File: src/rtl/button_event_pipeline.sv
// Debounce a synchronized button, detect presses and align events to a game-timer tick.
// Optional auto-repeat is enabled with `define BUTTON_EVENT_PIPELINE_AUTOREPEAT_EN.
module button_event_pipeline #(
    parameter int DEBOUNCE_CYCLES = 16,
    parameter int REPEAT_DELAY    = 2000,
    parameter int REPEAT_PERIOD   = 500
) (
    input  logic clock,
    input  logic resetn,
    input  logic in_sync,
    input  logic tick_input,
    output logic out_level,
    output logic key_pulse,
    output logic button
);

    localparam int CW = $clog2(DEBOUNCE_CYCLES) + 1;

    // Parameter legality is checked at elaboration; no hardware results.
    if (DEBOUNCE_CYCLES < 2 || DEBOUNCE_CYCLES > 65535) begin : g_bad_debounce
        $error("DEBOUNCE_CYCLES out of range 2..65535");
    end
    if (REPEAT_DELAY < 1 || REPEAT_PERIOD < 1) begin : g_bad_repeat
        $error("REPEAT_DELAY and REPEAT_PERIOD must be positive");
    end

    logic [CW-1:0] db_cnt;
    logic          prev_level;
    logic          pending;
    logic          evt;

    // NOTE: sequential state uses non-blocking assignments so every register samples pre-edge values.
    always_ff @(posedge clock or negedge resetn) begin
        if (!resetn) begin
            db_cnt    <= '0;
            out_level <= 1'b0;
        end else if (in_sync != out_level) begin
            if (db_cnt == CW'(DEBOUNCE_CYCLES - 1)) begin
                out_level <= ~out_level;
                db_cnt    <= '0;
            end else begin
                db_cnt <= db_cnt + CW'(1);
            end
        end else begin
            db_cnt <= '0;
        end
    end

    always_ff @(posedge clock or negedge resetn) begin
        if (!resetn) begin
            prev_level <= 1'b0;
        end else begin
            prev_level <= out_level;
        end
    end

    // Rising edge only; both terms are registers so the pulse is glitch-free.
    assign key_pulse = out_level & ~prev_level;

`ifdef BUTTON_EVENT_PIPELINE_AUTOREPEAT_EN
    localparam int RPT_MAX = (REPEAT_DELAY > REPEAT_PERIOD) ? REPEAT_DELAY : REPEAT_PERIOD;
    localparam int RW      = $clog2(RPT_MAX + 1);

    logic [RW-1:0] rpt_cnt;
    logic          rpt_armed;
    logic          rpt_fire;

    // rpt_cnt is 0 in the key_pulse cycle, so the first fire lands REPEAT_DELAY clocks after the rise.
    assign rpt_fire = out_level &
                      (rpt_cnt == (rpt_armed ? RW'(REPEAT_PERIOD) : RW'(REPEAT_DELAY)));

    always_ff @(posedge clock or negedge resetn) begin
        if (!resetn) begin
            rpt_cnt   <= '0;
            rpt_armed <= 1'b0;
        end else if (!out_level) begin
            rpt_cnt   <= '0;
            rpt_armed <= 1'b0;
        end else if (rpt_fire) begin
            rpt_cnt   <= RW'(1);
            rpt_armed <= 1'b1;
        end else begin
            rpt_cnt <= rpt_cnt + RW'(1);
        end
    end

    assign evt = key_pulse | rpt_fire;
`else
    assign evt = key_pulse;
`endif

    // An event arriving on a tick clock goes straight to button and never touches pending.
    always_ff @(posedge clock or negedge resetn) begin
        if (!resetn) begin
            pending <= 1'b0;
            button  <= 1'b0;
        end else if (tick_input) begin
            button  <= pending | evt;
            pending <= 1'b0;
        end else begin
            pending <= pending | evt;
            button  <= 1'b0;
        end
    end

endmodule

File: config.mk
export PLATFORM = asap7
export DESIGN_NAME = button_event_pipeline
export DESIGN_NICKNAME = d
export VERILOG_FILES = /design/src/rtl/button_event_pipeline.sv
export SDC_FILE = /design/constraint.sdc
export NUM_CORES = 1
export LEC_CHECK = 0
export BUFFER_PORTS_ARGS = -buffer_cell BUFx3_ASAP7_75t_R
export CORE_AREA = 1.5 1.5 5.6 5.8
export CORNER = WC
export CTS_CLUSTER_DIAMETER = 5
export DETAILED_ROUTE_END_ITERATION = 10
export DIE_AREA = 0 0 7.1 7.3
export GPL_TIMING_DRIVEN = 0
export SKIP_CTS_REPAIR_TIMING = 1
export SYNTH_ARGS = -nofsm -noshare
export SYNTH_HDL_FRONTEND = slang
export SYNTH_SLANG_ARGS = --single-unit
File: constraint.sdc
# times in ps, capacitances in fF
create_clock -name clock -period 470 [get_ports clock]
set_input_delay 23.5 -clock clock [delete_from_list [all_inputs] [get_ports clock]]
set_output_delay 23.5 -clock clock [all_outputs]
set_load 1 [all_outputs]
==> metrics.yaml, run 1 <==
floorplan:
  die_h_um: 7.30
  die_area_um2: 51.8
  die_w_um: 7.10
  core-area_um2: 16.4
  initial_utilization_pct: 33.3
  boundaryPins: 7
  num_rows: 15
final_layout:
  fin_cells: 85
  nFillCells: 85
  drive_gt1_share_pct: 38.2
  multiInputGateArea_um2: 1.79
  regArea_um2: 3.41
  antennaDiodeCount: 0
  fin_nets: 60
  fin_area_um2: 7.80
  syn_to_final_growth_pct: 42.7
synth:
  yosysWarnings: 1
  synth_seq_cells: 9
  synth_area_leaders: "DFFASRHQNx1, AND2x2, AND3x1, NOR2x1, INVx1"
  seq_area_frac_synth_pct: 62.4
  synth_area_um2: 5.47
  yosys.area.top_type: "DFFASRHQNx1"
  synthCells: 33
  synth_top_area_share_pct: 62.4
  yosysUniqueCellTypes: 13
  avgSynthCellArea_um2: 0.166
timing:
  max_freq_mhz: 3490
  slew-limit-headroom_pct: 76.5
  slew_viol_final: 0
  post-route-period-util_pct: 60.9
  clock_skew_ps: 3.28
  worst_pin_slew_ps: 75.2
  fin_hold_ws_ps: 7.03
  period_needed_ps: 286
  tns_ps: 0
  hold_violations: 0
  rsz0062_at_grt: "no"
  finalSetupViolCount: 0
run_status:
  status: "finished, final reports clean"
power_and_ir_drop:
  max-vdd-ir-drop_uv: 907
  power_mw: 0.0278
  power_density_nw_per_um2: 3560
  p_leak_nw: 72.4
grt:
  grt_max_degree: 10
  grt_pass1_wl_um: 138
  grt.total_usage_pct: 2.34
  overflow: 0
  grt_pass1_vias: 318
place:
  gp_congestion: 0.467
  place_area_um2: 7.22
  placed_cells: 77
  hpwlAfterDp_um: 64.5
  numPortBuffers: 6
critical_path:
  crit_required_ps: 447
  reg2regPathDepth: 3
  crit_arrival_ps: 263
  critical_path_class: "reg -> out"
  r2r_end: "out_level"
  crit_fanout: 4
  rr_startpoint: "db_cnt[0]"
  cp-end-kind: "output port"
  start_kind: "register"
  regToRegSetupSlack_ps: 188
clocking:
  cts_tree: "built"
  ctsLongestPathBuffers: 2
  path_clk_slew_ps: 28
  h-tree-depth: 1
  cts_buffers: 3
  cts-root-buf: "BUFx2"
  clock-sinks: 9
  clock_latency_ps: 56
run:
  max_cap_viol_count: 0
routing:
  viasPerCell: 4.01
  drcViolationCount: 0
  avgRoutedWirePerCell_um: 0.976
  routed_wl_um: 83
  postRouteAntennaNets: 0
  firstDrtPassIters: 2
  vias: 341
  first_iter_violations: 17
min_path:
  hold_class: "in -> async"
==> cells in the final DEF, fill, tap and decap left out, types with 2 or more instances in the layout <==
| master | synthesis | routed |
|---|---|---|
| INVx1 | 5 | 5 |
| TIEHIx1 | 1 | 9 |
| OR3x1 | 2 | 2 |
| NOR2x1 | 3 | 3 |
| BUFx2 | 0 | 8 |
| DFFASRHQNx1 | 9 | 9 |
| OA21x2 | 2 | 2 |
| AND3x1 | 3 | 3 |
| AND2x2 | 3 | 3 |
| BUFx3 | 0 | 6 |
==> report_power, final <==
part	internal (mW)	leakage, nW	total [mW]	switching, mW
logic	0.00178	51.6	0.00326	0.00143
clock network	0.00669	3.77	0.0128	0.00610
registers	0.0111	17.0	0.0117	0.000640
total	0.0195	72.4	0.0278	0.00817
==> sequential cells by signal, summed over array words and instances (netlist names) <==
register,flops
button,1
prev_level,1
db_cnt,5
out_level,1
pending,1
==> routing by layer <==
| layer | global-route usage, % | vias to the layer above | routed length [um] |
|---|---|---|---|
| M4 | 0.649 | 6 | 3 |
| M7 | 0 | - | 0 |
| M6 | 0 | 0 | 0 |
| M2 | 5.26 | 185 | 35 |
| M3 | 3.40 | 13 | 36 |
| M1 | - | 137 | - |
| M5 | 2.46 | 0 | 7 |
==> through the flow <==
stage                     setup WS [ps]  utilization, %
final                               184            47.6
after global placement              189            44.0
after global routing                171            47.6
after CTS                           180            45.8
after detailed placement            188            44.0
after floorplan                     199               -
==> worst max path at each step <==
stage,startpoint,end,slack [ps],depth (start not counted)
global placement,db_cnt[0],out_level,189,3
detailed placement,db_cnt[0],out_level,188,3
global route,out_level,key_pulse,171,3
CTS,out_level,key_pulse,180,3
finish,out_level,key_pulse,184,3
floorplan,db_cnt[0],out_level,199,3
==> Yosys cell counts <==
cell / instances
AND2x2: 3
AND3x1: 3
DFFASRHQNx1: 9
INVx1: 5
NAND2x1: 1
NOR2x1: 3
OA21x2: 2
OAI21x1: 1
OR3x1: 2
OR4x1: 1
TIEHIx1: 1
XNOR2x2: 1
XOR2x2: 1
==> critical path, cell delays in order, from the launching register on <==
cell and delay [ps]:
DFFASRHQNx1 108, INVx1 38, AND2x2 36, BUFx3 24
==> cells by family (layout without fill, tap and decap cells) <==
kind of cell | after synthesis | after routing | synth area share [%]
simple gates | 13 | 13 | 21.1
flops | 9 | 9 | 62.4
buf+inv | 5 | 19 | 4.00
compound gates | 3 | 3 | 5.87
xor+xnor | 2 | 2 | 5.87
other cells | 1 | 9 | 0.800
==> layout make-up <==
| class | instances | share of cell area [%] |
|---|---|---|
| Timing Repair Buffer | 10 | 10.5 |
| Tap cell | 30 | 11.2 |
| Inverter | 5 | 2.80 |
| Tie cell | 9 | 5.05 |
| Clock buffer | 4 | 3.74 |
| Sequential cell | 9 | 43.7 |
| Multi-Input combinational cell | 18 | 23.0 |
No activity file was read; power rests on OpenSTA's default activity.
==> run 2: changes to the inputs <==
- clock period: 470 -> 240 ps (I/O delays scaled with it)
==> run 2 against run 1 <==
The flow now finishes with violations (negative setup slack). Utilization is 4.2 points higher. Sequential power grew 93%. Via count grew 9.4%. Worst setup slack worse by 220 ps. Critical path type is now reg -> reg. Critical endpoint is now out_level.
==> metrics.yaml, run 2 (synthesized netlist as in run 1, its figures left out) <==
run_status:
  status: "complete, but fails checks"  # was finished, final reports clean
  failed_checks: "negative setup slack"
critical_path:
  reg2regPathDepth: 3  # unchanged
  crit_required_ps: 291  # was 447 ps
  crit_arrival_ps: 324  # was 263 ps
  rr_startpoint: "db_cnt[0]"  # unchanged
  critical_path_class: "reg -> reg"  # was reg -> out
  cp-end-kind: "register"  # was output port
  crit_fanout: 4  # unchanged
  r2r_end: "out_level"  # unchanged
  start_kind: "register"  # unchanged
  regToRegSetupSlack_ps: -32  # was 188 ps
routing:
  avgRoutedWirePerCell_um: 0.968  # was 0.976 um
  drcViolationCount: 0  # unchanged
  vias: 373  # was 341
  firstDrtPassIters: 2  # unchanged
  routed_wl_um: 91  # was 83 um
  first_iter_violations: 10  # was 17
  viasPerCell: 3.97  # was 4.01
  routedLengthm2_um: 32  # was 35 um
  postRouteAntennaNets: 0  # unchanged
  wl_m3_um: 45  # was 36 um
  wl_m4_um: 4  # was 3 um
place:
  place_area_um2: 7.22  # unchanged
  hpwlAfterDp_um: 63.6  # was 64.5 um
  gp_congestion: 0.472  # was 0.467
  numPortBuffers: 6  # unchanged
clocking:
  ctsLongestPathBuffers: 2  # unchanged
  h-tree-depth: 1  # unchanged
  clock_latency_ps: 57  # was 56 ps
  clock-sinks: 9  # unchanged
  cts-root-buf: "BUFx2"  # unchanged
  cts_tree: "built"  # unchanged
  cts_buffers: 3  # unchanged
  path_clk_slew_ps: 28  # about the same
grt:
  grt.total_usage_pct: 2.31  # was 2.34%
  grt_pass1_vias: 340  # was 318
  overflow: 0  # unchanged
  grt_pass1_wl_um: 137  # was 138 um
  grt_max_degree: 10  # unchanged
timing:
  period_needed_ps: 272
  worst_pin_slew_ps: 60.5  # was 75.2 ps
  slew-limit-headroom_pct: 81.1  # was 76.5%
  hold_violations: 0  # unchanged
  rsz0062_at_grt: "yes"  # was no
  clock_skew_ps: 3.28  # about the same
  max_freq_mhz: 3670
  fin_ws_ps: -32.2  # was 184 ps
  finalSetupViolCount: 7  # was 0
  fin_hold_ws_ps: 5.28  # was 7.03 ps
  post-route-period-util_pct: 113
  slew_viol_final: 0  # unchanged
final_layout:
  regArea_um2: 3.41  # unchanged
  nFillCells: 103  # was 85
  drive_gt1_share_pct: 48.4  # was 38.2%
  largest_reg_flops: 5  # unchanged
  antennaDiodeCount: 0  # unchanged
  fin_area_um2: 8.49  # was 7.80 um2
  final_common_cell: "BUFx2"
  mostFrequentLayoutCells: "BUFx2, DFFASRHQNx1, TIEHIx1"  # was DFFASRHQNx1, TIEHIx1, BUFx2
  fin_nets: 69  # was 60
  multiInputGateArea_um2: 1.79  # unchanged
  regMostFlops: "db_cnt"  # unchanged
  syn_to_final_growth_pct: 55.2  # was 42.7%
min_path:
  whs_endpoint: "button"
  hold_class: "in -> reg"  # was in -> async
  min-delay-start: "tick_input"
  worstHoldPathCells: 4
power_and_ir_drop:
  p_leak_nw: 85.8  # was 72.4 nW
  clock_power_share_pct: 44.8  # was 46.1%
  power_switching_share_pct: 29.7  # was 29.4%
  switchingPower_mw: 0.0168  # was 0.00817 mW
  internal_power_mw: 0.0397  # was 0.0195 mW
  sequentialPowerShare_pct: 39.9  # was 42.2%
  power_density_nw_per_um2: 6670  # was 3560 nW/um2
  comb_power_share_pct: 15.3  # was 11.7%
  max-vdd-ir-drop_uv: 1510  # was 907 uV
  power_mw: 0.0566  # was 0.0278 mW
floorplan:
  initial_utilization_pct: 33.3  # unchanged
  die_h_um: 7.30  # unchanged
  die_w_um: 7.10  # unchanged
  num_rows: 15  # unchanged
  core-area_um2: 16.4  # unchanged
  boundaryPins: 7  # unchanged
  die_area_um2: 51.8  # unchanged
run:
  max_cap_viol_count: 0  # unchanged
-- run 2: cell types whose count changed in the layout (fill, tap and decap cells not counted) --
cell   previous run  this run
BUFx2             8        16
BUFx3             6         7
INVx1             5         4
INVx2             0         1
-- run 2: layout make-up --
| class | count | share of cell area [%] |
|---|---|---|
| multi-input combinational | 18 | 21.1 |
| tap | 30 | 10.3 |
| inverter | 5 | 2.75 |
| sequential | 9 | 40.2 |
| clock buffer | 4 | 3.44 |
| tie | 9 | 4.64 |
| timing repair buffer | 19 | 17.5 |
-- run 2: worst max-delay path by stage --
stage	from	endpoint	slack, ps	cells after the start
finish	db_cnt[0]	out_level	-32	3
global route	db_cnt[0]	out_level	-35	3
CTS	db_cnt[0]	out_level	-43	3
detailed placement	db_cnt[0]	out_level	-40	3
global placement	db_cnt[0]	out_level	-38	3
floorplan	db_cnt[0]	out_level	-28	3
-- run 2: per-stage QoR --
| stage | setup slack (ps) | utilization [%] | TNS, ps | cells |
|---|---|---|---|---|
| detailed placement | -39.9 | 44.0 | -63.8 | 77 |
| global route | -34.9 | 51.7 | -204 | 94 |
| floorplan | -27.8 | - | -42.0 | 41 |
| CTS | -42.9 | 45.8 | -117 | 81 |
| finish | -32.2 | 51.7 | -163 | 94 |
| global placement | -38.3 | 44.0 | -60.0 | 77 |
-- run 2: critical path: stages, from the launching register on --
cell and delay, ps:
DFFASRHQNx1 107, OR4x1 82, OR3x1 50, OA21x2 27
-- run 2: power by group through the flow --
stage / logic, mW / clock network (mW) / registers (mW)
2_1_floorplan: 0.00367 / 0 / 0.0233
3_3_place_gp: 0.00547 / 0 / 0.0235
3_5_place_dp: 0.00553 / 0 / 0.0235
4_1_cts: 0.00553 / 0.0256 / 0.0230
5_1_grt: 0.00907 / 0.0280 / 0.0227
6_report: 0.00863 / 0.0254 / 0.0226
-- run 2: layer usage --
layer  GRT usage, %  part of all wire (%)
M2             4.12                    35
M3             4.29                    49
M4            0.892                   4.4
M5             2.21                   9.9
M6                0                     0
M7                0                     0
